## src/rtl/dmem_axi_master_if.sv

```systemverilog
// AXI4-Lite bus bundle between the data-memory initiator and its responder.
interface dmem_axi_master_if #(
    parameter int AW = 10,
    parameter int DW = 32
);
    logic [AW-1:0]   AWADDR;
    logic            AWVALID;
    logic            AWREADY;
    logic [DW-1:0]   WDATA;
    logic [DW/8-1:0] WSTRB;
    logic            WVALID;
    logic            WREADY;
    logic [1:0]      BRESP;
    logic            BVALID;
    logic            BREADY;
    logic [AW-1:0]   ARADDR;
    logic            ARVALID;
    logic            ARREADY;
    logic [DW-1:0]   RDATA;
    logic [1:0]      RRESP;
    logic            RVALID;
    logic            RREADY;

    modport master (
        output AWADDR, AWVALID, WDATA, WSTRB, WVALID, BREADY, ARADDR, ARVALID, RREADY,
        input  AWREADY, WREADY, BRESP, BVALID, ARREADY, RDATA, RRESP, RVALID
    );

    modport slave (
        input  AWADDR, AWVALID, WDATA, WSTRB, WVALID, BREADY, ARADDR, ARVALID, RREADY,
        output AWREADY, WREADY, BRESP, BVALID, ARREADY, RDATA, RRESP, RVALID
    );
endinterface

```

## src/rtl/dmem_axi_master.sv

```systemverilog
// Single-outstanding AXI4-Lite initiator for the RV32I load/store unit.
// One core request becomes an AW/W/B or AR/R exchange; DONE pulses once per request.
module dmem_axi_master #(
    parameter int AXI_AWIDTH  = 10,
    parameter int AXI_DWIDTH  = 32,
    parameter int TIMEOUT_CYC = 255
) (
    input  logic                    AXI_ACLK,
    input  logic                    AXI_ARESETN,
    input  logic                    MEM_REQ,
    input  logic                    MEM_WE,
    input  logic [31:0]             MEM_ADDR,
    input  logic [AXI_DWIDTH-1:0]   MEM_WDATA,
    input  logic [AXI_DWIDTH/8-1:0] MEM_WSTRB,
    output logic [AXI_DWIDTH-1:0]   MEM_RDATA,
    output logic                    MEM_DONE,
    output logic                    MEM_ERR,
    output logic                    MEM_BUSY,
    dmem_axi_master_if.master       axi
);
    localparam int CW = (TIMEOUT_CYC > 0) ? $clog2(TIMEOUT_CYC + 1) : 1;

    typedef enum logic [1:0] {S_IDLE, S_WRITE, S_WRESP, S_READ} state_t;

    state_t                  state_q, state_d;
    logic [AXI_AWIDTH-1:0]   addr_q, addr_d;
    logic [AXI_DWIDTH-1:0]   wdata_q, wdata_d;
    logic [AXI_DWIDTH/8-1:0] wstrb_q, wstrb_d;
    logic [AXI_DWIDTH-1:0]   rdata_q, rdata_d;
    logic                    awvalid_q, awvalid_d, wvalid_q, wvalid_d, bready_q, bready_d;
    logic                    arvalid_q, arvalid_d, rready_q, rready_d;
    logic                    aw_ok_q, aw_ok_d, w_ok_q, w_ok_d;
    logic                    done_q, done_d, err_q, err_d;
    logic [CW-1:0]           cnt_q, cnt_d;

    logic aw_hs, w_hs, b_hs, ar_hs, r_hs, hs_any, tmo;
    logic unused_addr;

    assign aw_hs  = awvalid_q & axi.AWREADY;
    assign w_hs   = wvalid_q & axi.WREADY;
    assign b_hs   = bready_q & axi.BVALID;
    assign ar_hs  = arvalid_q & axi.ARREADY;
    assign r_hs   = rready_q & axi.RVALID;
    assign hs_any = aw_hs | w_hs | b_hs | ar_hs | r_hs;
    // Wait-state watchdog: fires on the edge where the count would reach TIMEOUT_CYC.
    assign tmo    = (TIMEOUT_CYC != 0) && (state_q != S_IDLE) && !hs_any &&
                    (cnt_q == CW'(TIMEOUT_CYC - 1));

    // Byte-offset and high address bits carry no meaning on the word-addressed bus.
    assign unused_addr = ^{MEM_ADDR[31:AXI_AWIDTH+2], MEM_ADDR[1:0]};

    // Next-state, channel handshakes, completion and watchdog abort.
    always_comb begin
        state_d   = state_q;
        addr_d    = addr_q;
        wdata_d   = wdata_q;
        wstrb_d   = wstrb_q;
        rdata_d   = rdata_q;
        awvalid_d = awvalid_q;
        wvalid_d  = wvalid_q;
        bready_d  = bready_q;
        arvalid_d = arvalid_q;
        rready_d  = rready_q;
        aw_ok_d   = aw_ok_q;
        w_ok_d    = w_ok_q;
        done_d    = 1'b0;
        err_d     = 1'b0;
        cnt_d     = (state_q == S_IDLE || hs_any) ? '0 : cnt_q + 1'b1;

        case (state_q)
            S_IDLE: begin
                if (MEM_REQ) begin
                    addr_d  = MEM_ADDR[AXI_AWIDTH+1:2];
                    wdata_d = MEM_WDATA;
                    wstrb_d = MEM_WSTRB;
                    if (MEM_WE) begin
                        state_d   = S_WRITE;
                        awvalid_d = 1'b1;
                        wvalid_d  = 1'b1;
                        bready_d  = 1'b1;
                        aw_ok_d   = 1'b0;
                        w_ok_d    = 1'b0;
                    end else begin
                        state_d   = S_READ;
                        arvalid_d = 1'b1;
                        rready_d  = 1'b1;
                    end
                end
            end
            S_WRITE: begin
                // AW and W retire independently; B may land with the last of them.
                awvalid_d = awvalid_q & ~aw_hs;
                wvalid_d  = wvalid_q & ~w_hs;
                aw_ok_d   = aw_ok_q | aw_hs;
                w_ok_d    = w_ok_q | w_hs;
                if (aw_ok_d && w_ok_d) begin
                    if (b_hs) begin
                        state_d  = S_IDLE;
                        bready_d = 1'b0;
                        done_d   = 1'b1;
                        err_d    = (axi.BRESP != 2'b00);
                    end else begin
                        state_d  = S_WRESP;
                        cnt_d    = '0;
                    end
                end
            end
            S_WRESP: begin
                if (b_hs) begin
                    state_d  = S_IDLE;
                    bready_d = 1'b0;
                    done_d   = 1'b1;
                    err_d    = (axi.BRESP != 2'b00);
                end
            end
            S_READ: begin
                arvalid_d = arvalid_q & ~ar_hs;
                if (r_hs) begin
                    state_d  = S_IDLE;
                    rready_d = 1'b0;
                    rdata_d  = axi.RDATA;
                    done_d   = 1'b1;
                    err_d    = (axi.RRESP != 2'b00);
                end
            end
            default: state_d = S_IDLE;
        endcase

        // Abort leaves MEM_RDATA alone and reports an error completion.
        if (tmo) begin
            state_d   = S_IDLE;
            awvalid_d = 1'b0;
            wvalid_d  = 1'b0;
            bready_d  = 1'b0;
            arvalid_d = 1'b0;
            rready_d  = 1'b0;
            done_d    = 1'b1;
            err_d     = 1'b1;
            cnt_d     = '0;
        end
    end

    // State and output registers; reset abandons any transaction without a DONE.
    always_ff @(posedge AXI_ACLK) begin
        if (!AXI_ARESETN) begin
            state_q   <= S_IDLE;
            addr_q    <= '0;
            wdata_q   <= '0;
            wstrb_q   <= '0;
            rdata_q   <= '0;
            awvalid_q <= 1'b0;
            wvalid_q  <= 1'b0;
            bready_q  <= 1'b0;
            arvalid_q <= 1'b0;
            rready_q  <= 1'b0;
            aw_ok_q   <= 1'b0;
            w_ok_q    <= 1'b0;
            done_q    <= 1'b0;
            err_q     <= 1'b0;
            cnt_q     <= '0;
        end else begin
            state_q   <= state_d;
            addr_q    <= addr_d;
            wdata_q   <= wdata_d;
            wstrb_q   <= wstrb_d;
            rdata_q   <= rdata_d;
            awvalid_q <= awvalid_d;
            wvalid_q  <= wvalid_d;
            bready_q  <= bready_d;
            arvalid_q <= arvalid_d;
            rready_q  <= rready_d;
            aw_ok_q   <= aw_ok_d;
            w_ok_q    <= w_ok_d;
            done_q    <= done_d;
            err_q     <= err_d;
            cnt_q     <= cnt_d;
        end
    end

    assign MEM_RDATA   = rdata_q;
    assign MEM_DONE    = done_q;
    assign MEM_ERR     = err_q;
    assign MEM_BUSY    = (state_q != S_IDLE);

    assign axi.AWADDR  = addr_q;
    assign axi.AWVALID = awvalid_q;
    assign axi.WDATA   = wdata_q;
    assign axi.WSTRB   = wstrb_q;
    assign axi.WVALID  = wvalid_q;
    assign axi.BREADY  = bready_q;
    assign axi.ARADDR  = addr_q;
    assign axi.ARVALID = arvalid_q;
    assign axi.RREADY  = rready_q;
endmodule

```

## src/flat_wrapper.sv

```systemverilog
// flat-port wrapper written by rule: the top's interface ports become plain ports
module dmem_axi_master_flat 
#(
    parameter int AXI_AWIDTH  = 10,
    parameter int AXI_DWIDTH  = 32,
    parameter int TIMEOUT_CYC = 255
)
  (AXI_ACLK, AXI_ARESETN, MEM_REQ, MEM_WE, MEM_ADDR, MEM_WDATA, MEM_WSTRB, MEM_RDATA, MEM_DONE, MEM_ERR, MEM_BUSY, axi_AWADDR, axi_AWVALID, axi_WDATA, axi_WSTRB, axi_WVALID, axi_BREADY, axi_ARADDR, axi_ARVALID, axi_RREADY, axi_AWREADY, axi_WREADY, axi_BRESP, axi_BVALID, axi_ARREADY, axi_RDATA, axi_RRESP, axi_RVALID);
  dmem_axi_master_if #(.AW(10), .DW(32)) axi_i ();
  input  logic AXI_ACLK;
  input  logic AXI_ARESETN;
  input  logic MEM_REQ;
  input  logic MEM_WE;
  input  logic [31:0] MEM_ADDR;
  input  logic [AXI_DWIDTH-1:0] MEM_WDATA;
  input  logic [AXI_DWIDTH/8-1:0] MEM_WSTRB;
  output logic [AXI_DWIDTH-1:0] MEM_RDATA;
  output logic MEM_DONE;
  output logic MEM_ERR;
  output logic MEM_BUSY;
  output wire logic [$bits(axi_i.AWADDR)-1:0] axi_AWADDR;
  output wire logic [$bits(axi_i.AWVALID)-1:0] axi_AWVALID;
  output wire logic [$bits(axi_i.WDATA)-1:0] axi_WDATA;
  output wire logic [$bits(axi_i.WSTRB)-1:0] axi_WSTRB;
  output wire logic [$bits(axi_i.WVALID)-1:0] axi_WVALID;
  output wire logic [$bits(axi_i.BREADY)-1:0] axi_BREADY;
  output wire logic [$bits(axi_i.ARADDR)-1:0] axi_ARADDR;
  output wire logic [$bits(axi_i.ARVALID)-1:0] axi_ARVALID;
  output wire logic [$bits(axi_i.RREADY)-1:0] axi_RREADY;
  input wire logic [$bits(axi_i.AWREADY)-1:0] axi_AWREADY;
  input wire logic [$bits(axi_i.WREADY)-1:0] axi_WREADY;
  input wire logic [$bits(axi_i.BRESP)-1:0] axi_BRESP;
  input wire logic [$bits(axi_i.BVALID)-1:0] axi_BVALID;
  input wire logic [$bits(axi_i.ARREADY)-1:0] axi_ARREADY;
  input wire logic [$bits(axi_i.RDATA)-1:0] axi_RDATA;
  input wire logic [$bits(axi_i.RRESP)-1:0] axi_RRESP;
  input wire logic [$bits(axi_i.RVALID)-1:0] axi_RVALID;
  assign axi_AWADDR = axi_i.AWADDR;
  assign axi_AWVALID = axi_i.AWVALID;
  assign axi_WDATA = axi_i.WDATA;
  assign axi_WSTRB = axi_i.WSTRB;
  assign axi_WVALID = axi_i.WVALID;
  assign axi_BREADY = axi_i.BREADY;
  assign axi_ARADDR = axi_i.ARADDR;
  assign axi_ARVALID = axi_i.ARVALID;
  assign axi_RREADY = axi_i.RREADY;
  assign axi_i.AWREADY = axi_AWREADY;
  assign axi_i.WREADY = axi_WREADY;
  assign axi_i.BRESP = axi_BRESP;
  assign axi_i.BVALID = axi_BVALID;
  assign axi_i.ARREADY = axi_ARREADY;
  assign axi_i.RDATA = axi_RDATA;
  assign axi_i.RRESP = axi_RRESP;
  assign axi_i.RVALID = axi_RVALID;
  dmem_axi_master #(.AXI_AWIDTH(AXI_AWIDTH), .AXI_DWIDTH(AXI_DWIDTH), .TIMEOUT_CYC(TIMEOUT_CYC)) u_core (.AXI_ACLK(AXI_ACLK), .AXI_ARESETN(AXI_ARESETN), .MEM_REQ(MEM_REQ), .MEM_WE(MEM_WE), .MEM_ADDR(MEM_ADDR), .MEM_WDATA(MEM_WDATA), .MEM_WSTRB(MEM_WSTRB), .MEM_RDATA(MEM_RDATA), .MEM_DONE(MEM_DONE), .MEM_ERR(MEM_ERR), .MEM_BUSY(MEM_BUSY), .axi(axi_i));
endmodule
```

## config.mk

```make
export PLATFORM = asap7
export DESIGN_NAME = dmem_axi_master_flat
export DESIGN_NICKNAME = d
export VERILOG_FILES = /design/src/rtl/dmem_axi_master_if.sv /design/src/rtl/dmem_axi_master.sv /design/src/flat_wrapper.sv
export SDC_FILE = /design/constraint.sdc
export NUM_CORES = 1
export LEC_CHECK = 0
export ABC_AREA = 1
export BUFFER_PORTS_ARGS = -buffer_cell BUFx2_ASAP7_75t_R
export CAP_MARGIN = 10
export CORE_AREA = 1 1 12.5 12.7
export CORNER = BC
export DETAILED_ROUTE_END_ITERATION = 8
export DIE_AREA = 0 0 13.5 13.7
export PLACE_DENSITY_LB_ADDON = 0.12
export SYNTH_ARGS = -nofsm -noshare
export SYNTH_HDL_FRONTEND = slang
export SYNTH_SLANG_ARGS = --single-unit
```

## constraint.sdc

```tcl
# times in ps, capacitances in fF
create_clock -name AXI_ACLK -period 189 [get_ports AXI_ACLK]
set_input_delay 28.35 -clock AXI_ACLK [delete_from_list [all_inputs] [get_ports AXI_ACLK]]
set_output_delay 28.35 -clock AXI_ACLK [all_outputs]
set_load 1 [all_outputs]
```

==> results.cfg, run 1 <==
[run_status]
status = finished, final reports clean

[synthesis]
syn_area_sq_um = 63.0
synthArstFlopShare = 0
netlist_instances = 500
synth_fp_nets = 613
yosys_warnings = 1
synth_flop_cell = DFFHQNx1
synth_commonest_cells = 157 x OA21x2, 105 x INVx1, 97 x DFFHQNx1
synth_area_per_cell_sq_um = 0.126
ys_seq_area_frac = 0.449
synth-seq-cells = 97
yosysUniqueCellTypes = 23
synth.area.top_cells = DFFHQNx1 45%, OA21x2 25%, INVx1 7.3%
synth_top_area_cell = DFFHQNx1
synth.most_common_cell = OA21x2
netlist.area_leader.share = 0.449

[cts]
ctsRootBufferMaster = BUFx4
clkTransAtPathRegs_ps = 21
clock_path_buffers = 2
clkSinkCount = 97
cts_setup_buffers = 0
htreeDepth = 3
clk_latency_ps = 49
cts_buffers = 9
cts_tree = built

[placed_design]
routabilityCongestion = 0.548
io_buffers = 186
dpl_cell_area_sq_um = 77.8
dp_hpwl_um = 1010
dp_cells = 751

[timing]
slew_violations = 0
fin_worst_skew_ps = 3.18
rsz0062_at_grt = no
worst_pin_slew_ps = 83.7
tns_ps = 0
finalHoldViolations = 0
fmax_mhz = 5420
period_needed_ps = 184
maxSlewHeadroom = 0.738
setup_viol = 0
finalCritPeriodShare = 0.976

[critical_path]
required_ps = 230
cp_cell_sequence = NAND2x2, NOR2x1, BUFx6f, OA21x2, OA21x2
critPathLaunchType = register
worstPathMaxFanout = 38
slowest_delay_ps = 57
cp.arrival_ps = 226
r2r_slack_ps = 5
critPathCaptureType = register
critPathSlowestCell = DFFHQNx1
crit_top_cell = OA21x2
r2r_start = u_core.state_q[1]$_SDFFE_PP0P_
critPathKind = reg2reg
rr_worst_depth = 5
r2r-end = u_core.axi.WDATA[23]$_SDFFE_PN0P_

[pwr]
pwr_density_cell_nw_per_um2 = 24500
p_int_w = 0.00148
peakVddDrop_v = 0.00900
p_comb_frac = 0.286
p_leak_nw = 52.7
pwr-share-seq = 0.447
power_w = 0.00205
netSwitchingFraction = 0.279
p_clk_frac = 0.267
p_switching_w = 0.000573

[floorplan]
rows = 43
core_area_sq_um = 133
ios = 209
floorplan.initialDensity = 0.474
die_w_um = 13.5
die_area_sq_um = 185
die_h_um = 13.7

[layout]
fill_cells = 726
instances_no_fill = 821
seq_area_sq_um = 28.3
fin_nets = 843
finalInstanceArea_sq_um = 84.0
num_antenna_cells = 0
drive_gt1_frac = 0.616
multi_input_area_sq_um = 27.1
synthToLayoutAreaGrowth_pct = 33.2

[routing]
drt-m2-wl_um = 519
wl_m3_um = 616
routedWlPerCell_um = 1.65
drc = 0
dr_wl_m4_um = 136
viasPerCell = 5.89
num_vias = 4837
drtIter0Drc = 96
drtPass1Iterations = 3
wl_um = 1350
ant_nets = 0

[min_path]
hold_depth = 3
hp-start = axi_RDATA[25]
hp-class = in2reg
hold_end = u_core.MEM_RDATA[25]$_SDFFE_PN0P_

[global_routing]
grt_max_degree = 59
grt_pass1_vias = 4782
overflow = 0
grt_usage = 0.0896
grt_pass1_wl_um = 2160

[run]
cap_violations = 0
## metal layers
layer,up-vias,global-route usage,part of all wire
M7,-,0,0
M6,0,0,0
M5,0,0.0450,0.060
M4,110,0.0361,0.10
M3,278,0.165,0.46
M2,2436,0.197,0.38
M1,2013,-,-
## cell type report
type / instances / area share
clock buffer: 14 / 0.0245
clock inverter: 2 / 0.00174
inverter: 107 / 0.0561
multi-input combinational: 260 / 0.323
sequential: 97 / 0.337
tap: 86 / 0.0299
timing repair buffer: 255 / 0.228
## power by group through the flow
| stage | Clock (W) | Sequential [W] | Combinational (W) |
|---|---|---|---|
| 6_report | 0.000548 | 0.000919 | 0.000586 |
| 5_1_grt | 0.000576 | 0.000922 | 0.000613 |
| 4_1_cts | 0.000556 | 0.000919 | 0.000587 |
| 3_5_place_dp | 0 | 0.000950 | 0.000562 |
| 3_3_place_gp | 0 | 0.000950 | 0.000558 |
| 2_1_floorplan | 0 | 0.000947 | 0.000414 |
## cells by family (layout without fill, tap and decap cells)
logic type | Yosys count | count (layout) | share of synthesized area
compound gates | 183 | 183 | 0.300
xor+xnor | 6 | 6 | 0.0153
flops | 97 | 97 | 0.449
buf+inv | 143 | 378 | 0.121
simple gates | 71 | 71 | 0.114
## worst max-delay path: cells and delay by family (launching register included)
family	cells	cell delay, ps
AOI/OAI and AO/OA	2	41
buffers and inverters	1	24
DFF	1	57
and+or+nand+nor	2	39
## flip-flops by register name (all words and copies together), names as in the netlist, 2 cells and up
register,cells
u_core.MEM_RDATA,32
u_core.axi.ARADDR,10
u_core.axi.WDATA,32
u_core.axi.WSTRB,4
u_core.cnt_q,8
u_core.state_q,2
## per-stage QoR
stage / utilization / setup slack [ps] / hold WS, ps
finish: 0.632 / 4.54 / 2.91
global route: 0.632 / 1.23 / 0.190
CTS: 0.629 / 8.13 / 1.42
detailed placement: 0.585 / 8.28 / 45.5
global placement: 0.585 / 8.76 / 45.4
floorplan: - / 11.3 / 33.9
## placed cells by master (no fill, tap or decap), types with 3 or more instances in the layout
cell and instances:
NOR2x2 7, INVx1 105, NOR2x1 25, OR2x2 3, OA21x2 157, NAND2x2 5
OAI21x1 7, BUFx3 9, BUFx2 240, XOR2x2 5, AO21x1 6, AOI21x1 12
NAND2x1 21, AND3x1 4, BUFx6f 6, DFFHQNx1 96, BUFx4 9
## worst max path at each step
stage | to | depth (start not counted) | slack (ps) | start
finish | u_core.axi.WDATA[23]$_SDFFE_PN0P_ | 5 | 5 | u_core.state_q[1]$_SDFFE_PP0P_
global route | u_core.axi.WDATA[29]$_SDFFE_PN0P_ | 5 | 1 | u_core.state_q[1]$_SDFFE_PP0P_
CTS | MEM_BUSY | 2 | 8 | u_core.state_q[0]$_SDFFE_PP0P_
detailed placement | u_core.axi.WSTRB[1]$_SDFFE_PN0P_ | 5 | 8 | u_core.state_q[0]$_SDFFE_PP0P_
global placement | u_core.axi.WSTRB[1]$_SDFFE_PN0P_ | 5 | 9 | u_core.state_q[0]$_SDFFE_PP0P_
floorplan | u_core.axi.ARVALID$_SDFFE_PP0P_ | 7 | 11 | u_core.state_q[1]$_SDFFE_PP0P_
## repair_timing
action / CTS / global route
resized for setup: 0 / 1
endpoints found under the setup margin: 0 / 1
endpoints found under the hold margin: 49 / 4
hold buffers: 50 / 4
No activity file was read; power rests on OpenSTA's default activity.
==> run 2: changes to the inputs <==
Settings changed: PLACE_DENSITY set to 0.82, PLACE_DENSITY_LB_ADDON 0.12 to not set.
==> results.cfg, run 2 (synthesis results as in run 1) <==
[placed_design]
dpl_cell_area_sq_um = 77.7
routabilityCongestion = 0.566
dp_hpwl_um = 1030
dp_cells = 750
io_buffers = 186

[floorplan]
die_w_um = 13.5
rows = 43
core_area_sq_um = 133
floorplan.initialDensity = 0.474
ios = 209
die_h_um = 13.7
die_area_sq_um = 185

[critical_path]
critPathLaunchType = register
slowest_delay_ps = 57
required_ps = 230
cp_cell_sequence = NAND2x2, NOR2x1, BUFx6f, OA21x2, OA21x2
worstPathMaxFanout = 46
critPathCaptureType = register
critPathSlowestCell = DFFHQNx1
critPathKind = reg2reg
cp.arrival_ps = 223
crit_top_cell = OA21x2

[global_routing]
grt_pass1_vias = 5018
grt_max_degree = 53
overflow = 0
grt_usage = 0.0952
grt_pass1_wl_um = 2290

[cts]
clkTransAtPathRegs_ps = 21
ctsRootBufferMaster = BUFx4
clk_latency_ps = 49
cts_tree = built
post_cts_resize_count = 0
cts_buffers = 9
htreeDepth = 3
clkSinkCount = 97
clock_path_buffers = 2

[routing]
ant_nets = 0
wl_um = 1430
drc = 0
routedWlPerCell_um = 1.74
dr_wl_m4_um = 142
drtPass1Iterations = 2
drtIter0Drc = 91
num_vias = 5040
wl_m3_um = 669
viasPerCell = 6.12
drt-m2-wl_um = 522

[pwr]
peakVddDrop_v = 0.00964
power_w = 0.00212
pwr_density_cell_nw_per_um2 = 25100
p_leak_nw = 53.2

[timing]
setup_viol = 0
rsz0062_at_grt = no
maxSlewHeadroom = 0.730
finalCritPeriodShare = 0.961
fmax_mhz = 5500
finalHoldViolations = 0
tns_ps = 0
fin_worst_skew_ps = 3.17
slew_violations = 0
worst_pin_slew_ps = 86.4
period_needed_ps = 182

[layout]
final_common_cell = BUFx2
fill_cells = 649
synthToLayoutAreaGrowth_pct = 34.0
instances_no_fill = 824
fin_nets = 846
drive_gt1_frac = 0.617
finalInstanceArea_sq_um = 84.5
num_antenna_cells = 0
final_cell_mix = 245 x BUFx2, 157 x OA21x2, 105 x INVx1, 97 x DFFHQNx1, 25 x NOR2x1

[run_status]
status = finished, final reports clean

[run]
cap_violations = 0

[min_path]
hp-class = in2reg
[run 2: area by class of cell]
type                       count  area [sq um]  share of cell area
multi-input combinational    260          27.1               0.321
clock buffer                  15          2.45              0.0290
clock inverter                 1        0.0729            0.000863
timing repair buffer         258          19.4               0.229
inverter                     107          4.71              0.0558
sequential                    97          28.3               0.335
tap                           86          2.51              0.0297
[run 2: where the power goes]
group	total, W	switching (W)	internal [W]
combinational	0.000593	0.000283	0.000310
sequential	0.000918	0.0000331	0.000885
clock	0.000609	0.000262	0.000347
[run 2: through the flow]
step | hold slack, ps | util | setup slack [ps]
after floorplan | 33.9 | - | 11.3
after global placement | 45.3 | 0.585 | 10.8
after detailed placement | 45.5 | 0.585 | 9.79
after CTS | 0.893 | 0.631 | 11.3
after global routing | 0.0602 | 0.635 | 0.925
final | 3.01 | 0.635 | 7.29
[run 2: timing repair]
action / in CTS / in global routing
hold endpoints to repair: 49 / 8
setup buffers: 0 / 0
hold buffers: 50 / 8
[run 2: worst paths after layout]
check	startpoint	depth (start not counted)	slack (ps)	to
setup / recovery	u_core.state_q[1]$_SDFFE_PP0P_	5	7	u_core.axi.WSTRB[0]$_SDFFE_PN0P_
hold / removal	axi_RDATA[27]	3	3	u_core.MEM_RDATA[27]$_SDFFE_PN0P_
setup reg to reg	u_core.state_q[1]$_SDFFE_PP0P_	5	7	u_core.axi.WSTRB[0]$_SDFFE_PN0P_
hold reg to reg	u_core.MEM_RDATA[0]$_SDFFE_PN0P_	2	46	u_core.MEM_RDATA[0]$_SDFFE_PN0P_
[run 2: critical path, delay by kind of cell (launching register included)]
| family | cells | cell delay [ps] |
|---|---|---|
| buffers and inverters | 1 | 26 |
| DFF | 1 | 57 |
| AOI/OAI and AO/OA | 2 | 41 |
| and+or+nand+nor | 2 | 37 |
[run 2: metal layers]
| metal | GRT usage | up-vias | part of all wire |
|---|---|---|---|
| M1 | - | 2019 | - |
| M2 | 0.197 | 2575 | 0.36 |
| M3 | 0.184 | 333 | 0.47 |
| M4 | 0.0361 | 113 | 0.099 |
| M5 | 0.0514 | 0 | 0.069 |
| M6 | 0 | 0 | 0 |
| M7 | 0 | - | 0 |
==> run 3: changes to the inputs <==
Settings changed: REMOVE_ABC_BUFFERS set to 1.
==> results.cfg, run 3 (synthesis results as in run 1) <==
[layout]
num_antenna_cells = 0
final_common_cell = BUFx2
drive_gt1_frac = 0.627
finalInstanceArea_sq_um = 86.2
final_util = 0.649
fin_nets = 864
final_cell_mix = 260 x BUFx2, 157 x OA21x2, 105 x INVx1, 96 x DFFHQNx1, 25 x NOR2x1
synthToLayoutAreaGrowth_pct = 36.8

[placed_design]
preCtsSetupSlack_ps = -1.52
dp_hpwl_um = 1060
routabilityCongestion = 0.569
dpl_cell_area_sq_um = 78.1
io_buffers = 186

[global_routing]
overflow = 0
grt_pass1_vias = 4980
grt_max_degree = 39
grt_pass1_wl_um = 2280
grt_usage = 0.0952

[min_path]
hp-start = axi_RDATA[28]
hp-class = in2reg

[routing]
drtPass1Iterations = 3
wl_um = 1450
viasPerCell = 5.98
num_vias = 5033
routedWlPerCell_um = 1.73
drtIter0Drc = 102
ant_nets = 0
drc = 0

[critical_path]
slowest_delay_ps = 56
critPathSlowestCell = DFFHQNx2
cp_cell_sequence = NAND2x2, NOR2x1, INVx1, BUFx3, OA21x2
critPathLaunchType = register
cp.arrival_ps = 227
critPathKind = reg2reg
startpoint = u_core.state_q[0]$_SDFFE_PP0P_
r2r_start = u_core.state_q[0]$_SDFFE_PP0P_
critPathCaptureType = register
required_ps = 230
worstPathMaxFanout = 32

[floorplan]
ios = 209
die_area_sq_um = 185
core_area_sq_um = 133
die_w_um = 13.5
floorplan.initialDensity = 0.474
rows = 43
die_h_um = 13.7

[pwr]
netSwitchingFraction = 0.284
p_leak_nw = 54.0
peakVddDrop_v = 0.00857
p_switching_w = 0.000597
p_clk_frac = 0.273
power_w = 0.00210
p_comb_frac = 0.290
pwr-share-seq = 0.437
p_int_w = 0.00150
pwr_density_cell_nw_per_um2 = 24300

[cts]
cts_setup_buffers = 0
clkTransAtPathRegs_ps = 23
htreeDepth = 3
clkSinkCount = 97
clk_latency_ps = 49
ctsRootBufferMaster = BUFx4
cts_tree = built
cts_buffers = 9
clock_path_buffers = 2

[run]
cap_violations = 0

[timing]
finalCritPeriodShare = 0.981
worst_pin_slew_ps = 78.0
period_needed_ps = 185
rsz0062_at_grt = no
finalHoldViolations = 0
setup_viol = 0
maxSlewHeadroom = 0.756
slew_violations = 0
tns_ps = 0
fmax_mhz = 5390
fin_worst_skew_ps = 3.59
setup_ws_ps = 3.53

[run_status]
status = finished, final reports clean
## run 3: final timing paths
check / to / slack [ps] / cells past startpoint
min reg2reg: u_core.MEM_RDATA[10]$_SDFFE_PN0P_ / 46 / 2
max: u_core.axi.ARADDR[8]$_SDFFE_PN0P_ / 4 / 5
max reg2reg: u_core.axi.ARADDR[8]$_SDFFE_PN0P_ / 4 / 5
min: u_core.MEM_RDATA[28]$_SDFFE_PN0P_ / 2 / 3
## run 3: worst max-delay path, delay by kind of cell (launching register included)
kind | cells | cell delay (ps)
simple gates | 2 | 38
flops | 1 | 56
buf+inv | 2 | 39
compound gates | 1 | 27
## run 3: layer usage
metal,GRT usage,vias up,wire (um)
M7,0,-,0
M5,0.0470,0,81
M1,-,2055,-
M6,0,0,0
M4,0.0531,84,191
M3,0.179,331,673
M2,0.191,2563,506
## run 3: timing repair
item	in CTS	in global routing
hold buffers	50	23
endpoints found under the setup margin	0	27
endpoints found under the hold margin	49	23
gates resized for setup	0	1
## run 3: area by class of cell
| type | instances | area (sq um) |
|---|---|---|
| inverter | 107 | 4.71 |
| tap | 86 | 2.51 |
| clock inverter | 2 | 0.642 |
| timing repair buffer | 276 | 20.9 |
| fill | 609 | 46.7 |
| multi-input combinational | 260 | 27.1 |
| clock buffer | 14 | 2.10 |
| sequential | 97 | 28.3 |
## run 3: power groups by stage
stage          clock network (W)  logic (W)  registers (W)
4_1_cts                 0.000581   0.000600       0.000916
5_1_grt                 0.000602   0.000637       0.000920
3_3_place_gp                   0   0.000565       0.000947
3_5_place_dp                   0   0.000573       0.000948
2_1_floorplan                  0   0.000372       0.000947
6_report                0.000574   0.000608       0.000916
## run 3: through the flow
step	cells	hold WS (ps)
3_5_place_dp	753	45.5
5_1_grt	842	-0.247
6_report	842	1.82
4_1_cts	819	0.148
3_3_place_gp	753	45.2
2_1_floorplan	464	31.0
